==> src/rtl/muldiv_pkg.sv <==
// Shared encodings for the iterative multiply/divide unit.
package muldiv_pkg;

   // Operation codes, identical to the ALU operation encoding
   localparam logic [4:0] OP_MUL = 5'b00011;
   localparam logic [4:0] OP_DIV = 5'b00100;

   // Control states of the sequencer
   typedef enum logic [1:0] {
      IDLE = 2'd0,
      RUN  = 2'd1,
      DONE = 2'd2
   } state_e;

   // Bit positions inside the flag output
   localparam int FLG_ZERO   = 0;
   localparam int FLG_DIVZ   = 1;
   localparam int FLG_MULOVF = 2;

endpackage

==> src/rtl/muldiv_seq.sv <==
// Iterative unsigned multiply/divide unit for the EX stage.
// MUL: shift-add over WIDTH cycles. DIV: restoring division over WIDTH cycles.
// A single 2*WIDTH accumulator is shared by both operations:
//   MUL: {partial product high, multiplier being shifted out}
//   DIV: {partial remainder, dividend being shifted out / quotient shifted in}
module muldiv_seq
   import muldiv_pkg::*;
#(
   parameter int WIDTH = 32,
   parameter int CNT_W = 6
) (
   input  logic             clk,
   input  logic             reset,
   input  logic             start,
   input  logic [4:0]       op,
   input  logic [WIDTH-1:0] data_a,
   input  logic [WIDTH-1:0] data_b,
   output logic             busy,
   output logic             done,
   output logic [WIDTH-1:0] result,
   output logic [WIDTH-1:0] result_hi,
   output logic [3:0]       flag
);

   state_e               state_q, state_d;
   logic [CNT_W-1:0]     cnt_q, cnt_d;
   logic [2*WIDTH-1:0]   acc_q, acc_d;
   logic [WIDTH-1:0]     opnd_q, opnd_d;
   logic                 is_div_q, is_div_d;
   logic                 busy_q, busy_d;
   logic                 done_q, done_d;
   logic [WIDTH-1:0]     result_q, result_d;
   logic [WIDTH-1:0]     result_hi_q, result_hi_d;
   logic [3:0]           flag_q, flag_d;

   logic                 op_valid;
   logic                 accept;
   logic [WIDTH:0]       mul_sum;
   logic [WIDTH:0]       div_rem_sh;
   logic [WIDTH:0]       div_diff;
   logic [2*WIDTH-1:0]   acc_step;

   assign op_valid = (op == OP_MUL) || (op == OP_DIV);
   assign accept   = (state_q != RUN) && start && op_valid;

   // One iteration of the shared datapath, applied to the current accumulator
   always_comb begin
      mul_sum    = {1'b0, acc_q[2*WIDTH-1:WIDTH]} + (acc_q[0] ? {1'b0, opnd_q} : '0);
      div_rem_sh = {acc_q[2*WIDTH-1:WIDTH], acc_q[WIDTH-1]};
      div_diff   = div_rem_sh - {1'b0, opnd_q};
      acc_step   = {mul_sum, acc_q[WIDTH-1:1]};
      if (is_div_q) begin
         // Remainder fits in WIDTH bits after the subtract since it is below the divisor
         if (div_rem_sh >= {1'b0, opnd_q}) begin
            acc_step = {div_diff[WIDTH-1:0], acc_q[WIDTH-2:0], 1'b1};
         end else begin
            acc_step = {div_rem_sh[WIDTH-1:0], acc_q[WIDTH-2:0], 1'b0};
         end
      end
   end

   // Sequencer next-state, operand capture and result/flag update at entry to DONE
   always_comb begin
      state_d     = state_q;
      cnt_d       = cnt_q;
      acc_d       = acc_q;
      opnd_d      = opnd_q;
      is_div_d    = is_div_q;
      result_d    = result_q;
      result_hi_d = result_hi_q;
      flag_d      = flag_q;

      case (state_q)
         IDLE, DONE: begin
            state_d = IDLE;
            if (accept) begin
               is_div_d = (op == OP_DIV);
               cnt_d    = '0;
               if (op == OP_DIV) begin
                  opnd_d = data_b;
                  acc_d  = {{WIDTH{1'b0}}, data_a};
                  if (data_b == '0) begin
                     // Divide-by-zero short-circuits straight to DONE
                     state_d                = DONE;
                     result_d               = '1;
                     result_hi_d            = data_a;
                     flag_d                 = '0;
                     flag_d[FLG_DIVZ]       = 1'b1;
                     flag_d[FLG_ZERO]       = (result_d == '0);
                  end else begin
                     state_d = RUN;
                  end
               end else begin
                  opnd_d  = data_a;
                  acc_d   = {{WIDTH{1'b0}}, data_b};
                  state_d = RUN;
               end
            end
         end
         RUN: begin
            acc_d = acc_step;
            cnt_d = cnt_q + 1'b1;
            if (cnt_q == CNT_W'(WIDTH - 1)) begin
               state_d            = DONE;
               result_d           = acc_step[WIDTH-1:0];
               result_hi_d        = acc_step[2*WIDTH-1:WIDTH];
               flag_d             = '0;
               flag_d[FLG_ZERO]   = (acc_step[WIDTH-1:0] == '0);
               flag_d[FLG_MULOVF] = !is_div_q && (acc_step[2*WIDTH-1:WIDTH] != '0);
            end
         end
         default: begin
            state_d = IDLE;
         end
      endcase

      busy_d = (state_d == RUN);
      done_d = (state_d == DONE);
   end

   // State, counter, datapath and registered outputs
   always_ff @(posedge clk) begin
      acc_q  <= acc_d;
      opnd_q <= opnd_d;
      if (reset) begin
         state_q     <= IDLE;
         cnt_q       <= '0;
         is_div_q    <= 1'b0;
         busy_q      <= 1'b0;
         done_q      <= 1'b0;
         result_q    <= '0;
         result_hi_q <= '0;
         flag_q      <= '0;
      end else begin
         state_q     <= state_d;
         cnt_q       <= cnt_d;
         is_div_q    <= is_div_d;
         busy_q      <= busy_d;
         done_q      <= done_d;
         result_q    <= result_d;
         result_hi_q <= result_hi_d;
         flag_q      <= flag_d;
      end
   end

   assign busy      = busy_q;
   assign done      = done_q;
   assign result    = result_q;
   assign result_hi = result_hi_q;
   assign flag      = flag_q;

endmodule

==> config.mk <==
export PLATFORM = asap7
export DESIGN_NAME = muldiv_seq
export DESIGN_NICKNAME = d
export VERILOG_FILES = /design/src/rtl/muldiv_pkg.sv /design/src/rtl/muldiv_seq.sv
export SDC_FILE = /design/constraint.sdc
export NUM_CORES = 1
export LEC_CHECK = 0
export BUFFER_PORTS_ARGS = -buffer_cell BUFx3_ASAP7_75t_R
export CAP_MARGIN = 5
export CORE_MARGIN = 0.75
export CORE_UTILIZATION = 25
export CORNER = BC
export DETAILED_ROUTE_END_ITERATION = 12
export GPL_TIMING_DRIVEN = 1
export HOLD_SLACK_MARGIN = 3.0
export SLEW_MARGIN = 20
export SYNTH_ARGS = -nofsm -noshare
export SYNTH_HDL_FRONTEND = slang
export SYNTH_SLANG_ARGS = --single-unit
export TNS_END_PERCENT = 1
==> constraint.sdc <==
# times in ps, capacitances in fF
create_clock -name clk -period 1270 [get_ports clk]
set_input_delay 127 -clock clk [delete_from_list [all_inputs] [get_ports clk]]
set_output_delay 127 -clock clk [all_outputs]
set_load 2 [all_outputs]
# Word-level counts from Yosys, hierarchy flattened
# Index checks and enable logic that the tools add are counted.
# classes
n_mux	29
add_sub_neg	3
reduce_logical	14
magnitude_cmp	1
eq_ne	12
# op_table
op	count
$mux W32	11
$mux W64	3
$pmux W32 S2	2
$pmux W64 S2	1
$logic_not A32 Y1	2
$add A32 B32 Y33	1
$ge A33 B32 Y1	1
$reduce_bool A32 Y1	1
$sub A32 B32 Y32	1
$mux W4	4
$pmux W6 S2	1
$mux W2	4
$ne A2 B2 Y1 const B	4
$pmux W4 S2	1
$add A6 B1 Y6 const B	1
$eq A6 B5 Y1 const B	1
$mux W6	1
$eq A5 B2 Y1 const B	1
$eq A5 B3 Y1 const B	1
$reduce_and A5 Y1	1
$eq A2 B1 Y1 const B	2
$eq A2 B2 Y1 const B	2
$pmux W2 S2	1
$reduce_and A2 Y1	2
7 further kinds	9
# totals
in_bits	72
word_cells	69
reg_bits	175
output_inout_bits	70

# Depth between registers and ports, before layout
# Gate-level depths: netlist of the first run.
# depth
word_depth	7
mapped_depth	20
depth_no_buf	15

# Worst setup path after synthesis of the first run
# OpenSTA, ideal clock, no wires.
# synth_path
path_kind	reg-to-reg
start	register acc_q[0]
end	register flag_q[2], in the netlist flag[2]
slack_ps	781.5
t_arrival_ps	478.9
synth_period_minus_slack_ps	488.5
path_stages_with_launch	21
setup_time_ps	9.6
cell_sequence	DFFHQNx1 BUFx2 BUFx2 BUFx2 BUFx2 BUFx2 OR2x2 FAx1 INVx1 OR4x1 OA21x2 AO32x1 AO21x1 OA21x2 XOR2x2 AO32x1 OR3x1 AND5x2 AND5x1 AND4x1 OAI21x1
# synth_between
elab_chain_len	7
# synth_lines
item	line_no	text
start, declared	muldiv_seq.sv:27	logic [2*WIDTH-1:0] acc_q, acc_d;
start signal, assigned	muldiv_seq.sv:123	acc_q <= acc_d;
$mux W32	muldiv_seq.sv:48	mul_sum = {1'b0, acc_q[2*WIDTH-1:WIDTH]} + (acc_q[0] ? {1'b0, opnd_q} : '0);
$add A32 B32 Y33	muldiv_seq.sv:48	
$mux W64	muldiv_seq.sv:52	if (is_div_q) begin
$reduce_bool A32 Y1	muldiv_seq.sv:109	flag_d[FLG_MULOVF] = !is_div_q && (acc_step[2*WIDTH-1:WIDTH] != '0);
$logic_and A1 B1 Y1	muldiv_seq.sv:109	
$mux W4	muldiv_seq.sv:103	if (cnt_q == CNT_W'(WIDTH - 1)) begin
$pmux W4 S2	muldiv_seq.sv:73	case (state_q)
end signal, assigned	muldiv_seq.sv:142	flag_q <= flag_d;
end, declared	muldiv_seq.sv:34	logic [3:0] flag_q, flag_d;
# Every way passes these cells. The select of a mux whose other input is x is not followed.
# A chain may end at the register's enable or synchronous reset.

# Final worst setup path of the first run
# layout_path
start	register acc_q[38]
end	register flag_q[2], in the netlist flag[2]
# layout_between
elab_chain_len	7
elab_cells_between_ends	9
# layout_lines
item	line_no	text
$sub A32 B32 Y32 or $ge A33 B32 Y1 (tied branches)	muldiv_seq.sv:50, muldiv_seq.sv:54	
$mux W64	muldiv_seq.sv:54	if (div_rem_sh >= {1'b0, opnd_q}) begin
$mux W64 (*)	muldiv_seq.sv:52	
$reduce_bool A32 Y1 (*)	muldiv_seq.sv:109	
$logic_and A1 B1 Y1 (*)	muldiv_seq.sv:109	
$mux W4 (*)	muldiv_seq.sv:103	
$pmux W4 S2 (*)	muldiv_seq.sv:73	
# Every way passes the cells marked *; elsewhere a longest branch is shown, timed or not. The select of a mux whose other input is x is not followed.

==> reports/metrics.csv, run 1 <==
stage;metric;value;unit
status;status;completed;
grt;overflow;0;
critical_path;r2r_cells;12;
critical_path;r2r_end;flag[2];
final_layout;final_common_cell;NAND2x1;
yosys;ys.warnings.count;1;
sta;final_hold_viol_count;0;
clock_network;cts-root-buf;BUFx8;
critical_path;start_kind;flop;
routing;wl_m3;3.19;mm
routing;drt_iter0_markers;511;
routing;wl_m2;2.67;mm
floorplan;die-width;32.0;um
power;power_density;6210;nW/um2
yosys;yosysUniqueCellTypes;59;
sta;setup_viol;0;
final_layout;final_cell_mix;NAND2x1, DFFHQNx1, INVx1;
routing;drtAntennaViolNets;0;
routing;drc;0;
grt;grt_usage;0.0733;
critical_path;crit_type;reg2reg;
clock_network;cts_tree;built;
grt;grt_pass1_vias;15700;
yosys;synth_area_per_cell;0.118;um2
worst_hold_path;min_path_cells;1;
grt;grt_max_degree;119;
critical_path;worst_setup_path_end_kind;flop;
floorplan;start_util;0.252;
final_layout;nNetsFinal;2046;
job;maxCapViolCount;0;
sta;slew_viol_final;0;
routing;viasPerCell;8.11;
sta;max_slew.worst_pin.slew;256;ps
critical_path;regToRegSetupSlack;781;ps
yosys;synthCells;1965;
grt;grt_first_pass_wirelength;9.45;mm
power;leakagePower;176;nW
placed_design;dp_worst_setup_slack;737;ps
final_layout;fillCellCount;4108;
power;irDropWorstVdd;1.95;mV
clock_network;insertion_delay;62;ps
floorplan;die_h;32.0;um
sta;finalClockSkew;6.15;ps
placed_design;detailed_place_hpwl;4.89;mm
worst_hold_path;min_to;result_hi[12];
sta;tns;0;ps
critical_path;regToRegStartpoint;acc_q[38];
critical_path;worstPathRequired;1327;ps
placed_design;gp_congestion;0.613;
final_layout;area.growth.synth_to_final;7.60;%
yosys;syn_area;232;um2
yosys;synth_area_leaders;DFFHQNx1, XNOR2x2, NAND2x1, OA211x2, AND2x2;
sta;fin_ws;781;ps
floorplan;boundaryPins;142;
floorplan;rows;112;
sta;finalCritPeriodShare;0.385;
clock_network;cts_setup_buffers;0;
routing;route.m4.wl;477;um
clock_network;cts_made_buffers;17;
floorplan;core;921;um2
floorplan;die-area;1020;um2
final_layout;fin_util;0.272;
clock_network;post_cts_resized;0;
worst_hold_path;hold_path_class;reg2reg;
routing;wirelength;6.45;mm
clock_network;path_clk_slew;13;ps
placed_design;portBuffers;140;
yosys;yosysTopAreaCellShare;0.216;
clock_network;clkSinkCount;172;
critical_path;cp.arrival;546;ps
routing;wl_per_cell;2.85;um
yosys;synth-seq-cells;172;
yosys;yosysSeqAreaShare;0.216;
routing;dr.pass1.iters;4;
sta;fmax;2040;MHz
clock_network;clockBufferDepth;2;
sta;grt_setup_unrepaired;no;
clock_network;htreeDepth;4;
sta;max-slew-margin-rel;0.201;
yosys;syn_nets;2039;
final_layout;layout-drive-gt1-share;0.430;
sta;period_minus_slack;489;ps
worst_hold_path;min_from;result_hi[12];
clock_network;hold_buffers;0;
final_layout;antenna_cells;0;
yosys;synth_top_cell_by_area;DFFHQNx1;
critical_path;cp_max_fo;31;
routing;vias;18400;
==> metrics by stage <==
stage,instance area [um2],instances,total power [mW],hold WS (ps)
finish,250,2265,1.55,41.0
global route,250,2265,1.59,42.2
CTS,250,2263,1.54,41.1
detailed placement,241,2232,1.26,40.3
global placement,241,2232,1.26,40.3
floorplan,232,1965,1.18,39.0
==> how the worst max path moves through the flow <==
stage	from	end	slack, ps	cells past startpoint
after floorplan	acc_q[0]	flag[2]	781	20
after global placement	op[2]	result[0]	738	9
after detailed placement	op[2]	result[0]	737	9
after CTS	acc_q[37]	flag[2]	792	13
after global routing	acc_q[0]	flag[2]	767	14
final	acc_q[38]	flag[2]	781	12
==> registers in the layout (all words and copies together), names as in the netlist <==
signal and flops:
is_div_q 1, cnt_q 6, result 32, state_q 2
flag 3, opnd_q 32, acc_q 64, result_hi 32
==> cells in the mapped netlist (all sizes together) <==
master / n
AO33: 1
DFFHQN: 172
AO21: 121
AND4: 26
AOI221: 5
AO32: 32
AOI21: 65
AOI211: 31
TIELO: 1
OR5: 16
AO22: 12
AO221: 24
FA: 2
XOR2: 16
OA211: 134
NOR3: 16
AO211: 2
AO31: 8
OA33: 5
MAJ: 22
OA221: 1
INV: 183
OAI22: 12
NAND2: 182
NOR2: 70
XNOR2: 108
OA31: 21
OR2: 69
OA22: 7
AOI22: 2
OA21: 87
AND5: 11
AND3: 45
OAI21: 26
AND2: 161
BUF: 164
OR3: 64
NAND3: 7
OR4: 34
==> logic make-up (layout without fill, tap and decap cells) <==
kind of cell | Yosys count | count (layout) | share of synthesized area
compound gates | 596 | 596 | 0.310
xor+xnor | 124 | 124 | 0.0858
fa+ha+maj | 24 | 24 | 0.0142
buf+inv | 347 | 366 | 0.0921
flops | 172 | 172 | 0.216
other cells | 1 | 1 | 0.000188
simple gates | 701 | 701 | 0.282
==> layout make-up <==
cell class	instances	area, um2	share of cell area
multi-input combinational	1445	161	0.644
tap	281	8.19	0.0328
inverter	183	8.28	0.0331
sequential	172	50.2	0.201
tie	1	0.0437	0.000175
clock buffer	25	8.08	0.0323
timing repair buffer	152	13.6	0.0543
clock inverter	6	0.787	0.00315
==> layer usage <==
| layer | global-route usage | share of wire |
|---|---|---|
| M4 | 0.0137 | 0.074 |
| M7 | 0 | 0 |
| M5 | 0.0125 | 0.018 |
| M3 | 0.149 | 0.49 |
| M6 | 0 | 0 |
| M2 | 0.179 | 0.41 |
==> critical path, stage by stage, from the launching register on <==
cell	delay, ps
DFFHQNx1	81
INVx1	33
OA211x2	41
AO221x1	29
AO22x1	34
OA31x2	22
OR5x2	78
NAND2x1	27
AO221x2	28
AND5x2	25
AND5x1	32
AND4x1	25
OAI21x1	7
==> where the power goes <==
part	total (mW)	internal, mW	switching (mW)
sequential	0.396	0.278	0.118
combinational	0.870	0.471	0.400
clock	0.286	0.188	0.0973
total	1.55	0.937	0.615
No activity file was read; power rests on OpenSTA's default activity.
==> inputs of run 2 (changes only) <==
ABC_AREA = 1   (was default)
clock period = 430 ps   (was 1270 ps; I/O delays follow)
==> run 2 against run 1 <==
Against the previous run:
- sequential share of layout area down 1.4 points
- power rose to 2.9 times the previous value
- sequential power up 150%
- via count up 3.2%
- highest routed layer unchanged
- fmax up 24%
- combinational power rose to 3.1 times the previous value
- largest cell class unchanged
==> reports/metrics.csv, run 2 <==
stage;metric;value;unit
status;status;completed;
final_layout;antenna_cells;0;
routing;vias;19000;
grt;overflow;0;
critical_path;cp_max_fo;23;
clock_network;insertion_delay;63;ps
job;maxCapViolCount;0;
clock_network;cts-root-buf;BUFx8;
clock_network;cts_made_buffers;17;
final_layout;fin_util;0.276;
grt;grt_pass1_vias;16900;
grt;grt_first_pass_wirelength;10.0;mm
final_layout;fillCellCount;4509;
sta;tns;0;ps
sta;final_hold_viol_count;0;
final_layout;largest_reg_flops;64;
routing;viasPerCell;7.23;
routing;dr.pass1.iters;4;
yosys;syn_nets;2317;
final_layout;fin_area;268;um2
sta;finalCritPeriodShare;0.918;
power;leakagePower;179;nW
clock_network;clkSinkCount;172;
routing;wirelength;6.91;mm
power;power_switching;2.11;mW
yosys;ys_dominant_reg_cell;DFFHQNx1;
clock_network;path_clk_slew;14;ps
critical_path;regToRegStartpoint;acc_q[52];
routing;drt_iter0_markers;379;
placed_design;gp_congestion;0.627;
final_layout;layout-drive-gt1-share;0.254;
yosys;yosysTopAreaCellShare;0.205;
worst_hold_path;hold_path_class;in2reg;
floorplan;die-area;1080;um2
clock_network;post_cts_resized;0;
power;swShare;0.473;
sta;max_slew.worst_pin.slew;197;ps
power;power_density;16600;nW/um2
clock_network;cts_tree;built;
final_layout;final_common_cell;INVx1;
critical_path;crit_type;reg2reg;
final_layout;area.growth.synth_to_final;9.43;%
yosys;yosysUniqueCellTypes;42;
yosys;synth_area_leaders;DFFHQNx1, NOR2x1, NAND2x1, AOI21x1, OAI21x1;
final_layout;nNetsFinal;2395;
power;p_clk_frac;0.181;
yosys;yosysSeqAreaShare;0.205;
routing;wl_per_cell;2.63;um
clock_network;clockBufferDepth;2;
sta;finalClockSkew;6.12;ps
power;p_comb_frac;0.598;
yosys;synthArstFlopShare;0;
critical_path;start_kind;flop;
critical_path;crit_start;acc_q[52];
placed_design;dp.cells;2590;
yosys;synth_top_cell_by_area;DFFHQNx1;
sta;fmax;2530;MHz
yosys;synth.most_common_cell;INVx1;
clock_network;htreeDepth;4;
floorplan;die-width;32.8;um
sta;period_minus_slack;395;ps
grt;grt_max_degree;72;
floorplan;core;971;um2
power;internal_power;2.35;mW
power;p_seq_frac;0.221;
sta;max-slew-margin-rel;0.383;
critical_path;worst_setup_path_end_kind;flop;
final_layout;regMostFlops;acc_q;
critical_path;worstPathRequired;476;ps
routing;drc;0;
yosys;netlist_top_cells_count;INVx1, NOR2x1, NAND2x1;
sta;slew_viol_final;0;
yosys;synth-seq-cells;172;
critical_path;cp.arrival;440;ps
clock_network;cts_setup_buffers;0;
yosys;synth_area_per_cell;0.109;um2
critical_path;regToRegSetupSlack;35;ps
final_layout;post_layout_nonfiller_instances;2622;
floorplan;start_util;0.252;
yosys;ys.warnings.count;1;
floorplan;boundaryPins;142;
grt;grt_usage;0.0762;
sta;whs;8.25;ps
routing;drtAntennaViolNets;0;
worst_hold_path;min_from;data_a[4];
clock_network;hold_buffers;0;
yosys;synthCells;2243;
sta;grt_setup_unrepaired;no;
final_layout;final_cell_mix;INVx1, NOR2x1, NAND2x1;
floorplan;rows;115;
power;irDropWorstVdd;6.83;mV
placed_design;placed_cell_area;259;um2
sta;setup_viol;0;
yosys;syn_area;245;um2
floorplan;die_h;32.8;um
placed_design;detailed_place_hpwl;5.73;mm
placed_design;portBuffers;140;
==> run 2: cell count changes after synthesis, moves of 93 or more <==
cell / before / now
AO21x1: 121 / 218
AOI21x1: 65 / 181
INVx1: 169 / 349
NAND2x1: 181 / 274
NOR2x1: 70 / 281
OA211x2: 134 / 29
OAI21x1: 26 / 173
==> run 2: final timing paths <==
check	cells after the start	to
hold / removal	3	result_hi[4]
setup / recovery	19	flag[2]
hold reg to reg	1	result[21]
setup reg to reg	19	flag[2]
==> run 2: cells by family (layout without fill, tap and decap cells) <==
logic type | count (synthesis) | in the layout | share of synthesized area
xor gates and xnor gates | 114 | 114 | 0.0749
and+or+nand+nor | 748 | 748 | 0.280
DFF | 172 | 172 | 0.205
adders and majority gates | 3 | 3 | 0.00220
other | 1 | 1 | 0.000179
AOI/OAI and AO/OA | 730 | 730 | 0.332
buffers and inverters | 475 | 566 | 0.106
==> run 2: layout make-up <==
type	instances	area, um2	area share
tie	1	0.0437	0.000163
clock inverter	10	1.66	0.00620
timing repair buffer	175	15.8	0.0589
tap	288	8.40	0.0313
inverter	359	15.9	0.0594
multi-input combinational	1595	169	0.630
sequential	172	50.2	0.187
clock buffer	22	7.13	0.0266
==> run 2: worst max-delay path, cell delays in order, from the launching register on <==
cell,delay (ps)
DFFHQNx1,53
INVx1,29
NAND2x1,27
AOI21x1,19
AOI21x1,17
OAI21x1,16
INVx1,12
OAI21x1,10
OAI21x1,11
NAND2x1,27
BUFx6f,29
NAND2x1,22
NAND2x1,10
NAND2x1,16
NOR2x1,12
NAND2x1,12
NOR2x1,9
NAND2x1,10
OAI21x1,8
AOI21x1,9
==> run 2: per-layer routing <==
metal | track usage | vias to the layer above | routed length, um
M2 | 0.182 | 10500 | 2770
M7 | 0 | - | 0
M4 | 0.0228 | 135 | 653
M6 | 0 | 0 | 0
M5 | 0.00775 | 0 | 109
M3 | 0.155 | 1013 | 3370
M1 | - | 7336 | -
==> run 2: stage by stage <==
| step | worst slack, ps | power [mW] |
|---|---|---|
| 3_5_place_dp | 54.9 | 3.65 |
| 4_1_cts | 46.0 | 4.45 |
| 3_3_place_gp | 56.4 | 3.65 |
| 6_report | 35.3 | 4.46 |
| 5_1_grt | 26.5 | 4.59 |
| 2_1_floorplan | 88.0 | 3.37 |
==> run 2: power groups by stage <==
stage               sequential, mW  combinational [mW]  clock [mW]
CTS                          0.984                2.65       0.807
global route                 0.993                2.77       0.828
detailed placement            1.00                2.65           0
floorplan                    0.916                2.46           0
finish                       0.986                2.67       0.806
global placement              1.00                2.65           0
==> inputs of run 3 (changes only) <==
SKIP_LAST_GASP = 1   (was default)
clock period = 370 ps   (was 430 ps; I/O delays follow)
==> run 3 against run 2 <==
Against the previous run:
- critical path depth fell by 1
- via count rose by 3.1%
- design area rose by 2.6%
- critical path type unchanged
- clock power rose by 17%
- utilization rose by 0.71 points
- sequential share of layout area fell by 0.43 points
- clock-buffer cell count rose by 1
- largest power group unchanged
==> reports/metrics.csv, run 3 (synthesized netlist as in run 2, its figures left out) <==
stage;metric;value;unit
grt;grt_pass1_vias;17200;
worst_hold_path;hold_path_class;in2reg;
sta;slew_viol_final;0;
floorplan;boundaryPins;142;
final_layout;largest_reg_flops;64;
floorplan;core;971;um2
power;power_switching;2.48;mW
critical_path;setup.worst_path.end;flag[2];
clock_network;cts-root-buf;BUFx8;
grt;overflow;0;
routing;wl_per_cell;2.61;um
clock_network;clockBufferDepth;2;
grt;grt_first_pass_wirelength;10.1;mm
worst_hold_path;min_from;data_a[26];
floorplan;die_h;32.8;um
placed_design;portBuffers;140;
final_layout;antenna_cells;0;
power;p_total;5.31;mW
grt;grt.m4_usage;0.0204;
placed_design;gp_congestion;0.609;
power;internal_power;2.83;mW
clock_network;cts_tree;built;
clock_network;cts_made_buffers;17;
job;maxCapViolCount;0;
floorplan;die-width;32.8;um
grt;grt_max_degree;72;
clock_network;path_clk_slew;15;ps
critical_path;worstPathRequired;416;ps
final_layout;fin_area;275;um2
critical_path;crit_start;acc_q[41];
grt;grt-busiest-layer;M2;
sta;setup_viol;0;
power;irDropWorstVdd;7.16;mV
final_layout;area.growth.synth_to_final;12.3;%
placed_design;placed_cell_area;261;um2
floorplan;die-area;1080;um2
critical_path;regToRegStartpoint;acc_q[41];
final_layout;layout-drive-gt1-share;0.282;
floorplan;start_util;0.252;
critical_path;r2r_end;flag[2];
final_layout;multi_input_area;169;um2
sta;whs;4.38;ps
clock_network;insertion_delay;64;ps
routing;dr.pass1.iters;4;
sta;finalCritPeriodShare;0.978;
routing;wirelength;7.02;mm
placed_design;detailed_place_hpwl;5.73;mm
sta;final_hold_viol_count;0;
final_layout;nNetsFinal;2465;
power;p_seq_frac;0.208;
clock_network;htreeDepth;4;
critical_path;r2r_cells;18;
critical_path;cp_max_fo;22;
critical_path;start_kind;flop;
final_layout;final_common_cell;INVx1;
power;p_clk_frac;0.178;
final_layout;final_cell_mix;INVx1, NOR2x1, NAND2x1;
sta;fmax;2760;MHz
final_layout;seq_area;50.3;um2
routing;drtAntennaViolNets;0;
critical_path;regToRegSetupSlack;8;ps
sta;period_minus_slack;362;ps
critical_path;worst_setup_path_end_kind;flop;
sta;max-slew-margin-rel;0.105;
power;leakagePower;187;nW
routing;viasPerCell;7.26;
critical_path;crit_type;reg2reg;
power;p_comb_frac;0.614;
sta;finalClockSkew;6.90;ps
grt;grt_use_m3;0.156;
power;power_density;19300;nW/um2
final_layout;fillCellCount;4506;
clock_network;clkSinkCount;172;
final_layout;regMostFlops;acc_q;
routing;drt_iter0_markers;313;
routing;drc;0;
grt;grt_use_m2;0.187;
grt;grt_usage;0.0767;
routing;vias;19600;
status;status;completed;
floorplan;rows;115;
power;swShare;0.467;
critical_path;cp.arrival;407;ps
sta;max_slew.worst_pin.slew;286;ps
## run 3: area by class of cell
| type | count | share of cell area |
|---|---|---|
| clock inverter | 9 | 0.00498 |
| multi-input combinational | 1595 | 0.616 |
| clock buffer | 23 | 0.0266 |
| sequential | 172 | 0.183 |
| timing repair buffer | 245 | 0.0810 |
| tap | 288 | 0.0305 |
| tie | 1 | 0.000159 |
| inverter | 359 | 0.0582 |
## run 3: what timing repair did
action / 4_1_cts / 5_1_grt
hold endpoints to repair: 24 / 1
hold buffers: 24 / 1
setup endpoints to repair: 0 / 1
resized for setup: 0 / 29
setup buffers: 0 / 20
## run 3: worst min path at each step
stage                                to  slack, ps  cells after the start
after global routing      result_hi[23]          4                      3
after global placement        result[1]         36                      1
after CTS                      acc_q[1]          3                      4
final                     result_hi[26]          4                      3
after floorplan              result[31]         35                      1
after detailed placement      result[3]         36                      1
## run 3: critical path, stage by stage, from the launching register on
cell	delay (ps)
DFFHQNx2	50
XNOR2x1	30
NAND2x2	21
INVx2	12
NAND2x1	15
NOR2x1	13
NAND2x1	16
OAI21x1	12
INVx1	10
NAND2x1	11
BUFx6f	19
AND2x2	28
OAI21x1	12
NOR2x1	12
NAND2x1	11
NOR2x1	15
NAND2x1	14
OAI21x1	9
AOI21x1	9
## run 3: through the flow
stage / setup TNS, ps / util / setup WS [ps] / cells
4_1_cts: 0 / 0.280 / 2.97 / 2668
2_1_floorplan: 0 / - / 28.0 / 2243
3_3_place_gp: 0 / 0.269 / 15.2 / 2612
6_report: 0 / 0.283 / 8.32 / 2692
5_1_grt: -2.19 / 0.283 / -2.19 / 2692
3_5_place_dp: 0 / 0.269 / 14.6 / 2612
## run 3: power groups by stage
stage	clock, mW	sequential (mW)	combinational (mW)
5_1_grt	0.971	1.11	3.37
6_report	0.945	1.10	3.26
3_3_place_gp	0	1.12	3.15
4_1_cts	0.952	1.10	3.17
2_1_floorplan	0	1.06	2.85
3_5_place_dp	0	1.12	3.15
## run 3: routing by layer
layer	vias up	routed length, um
M1	7473	-
M2	10800	2860
M3	1128	3420
M4	138	631
M5	2	91
M6	0	3
M7	-	0
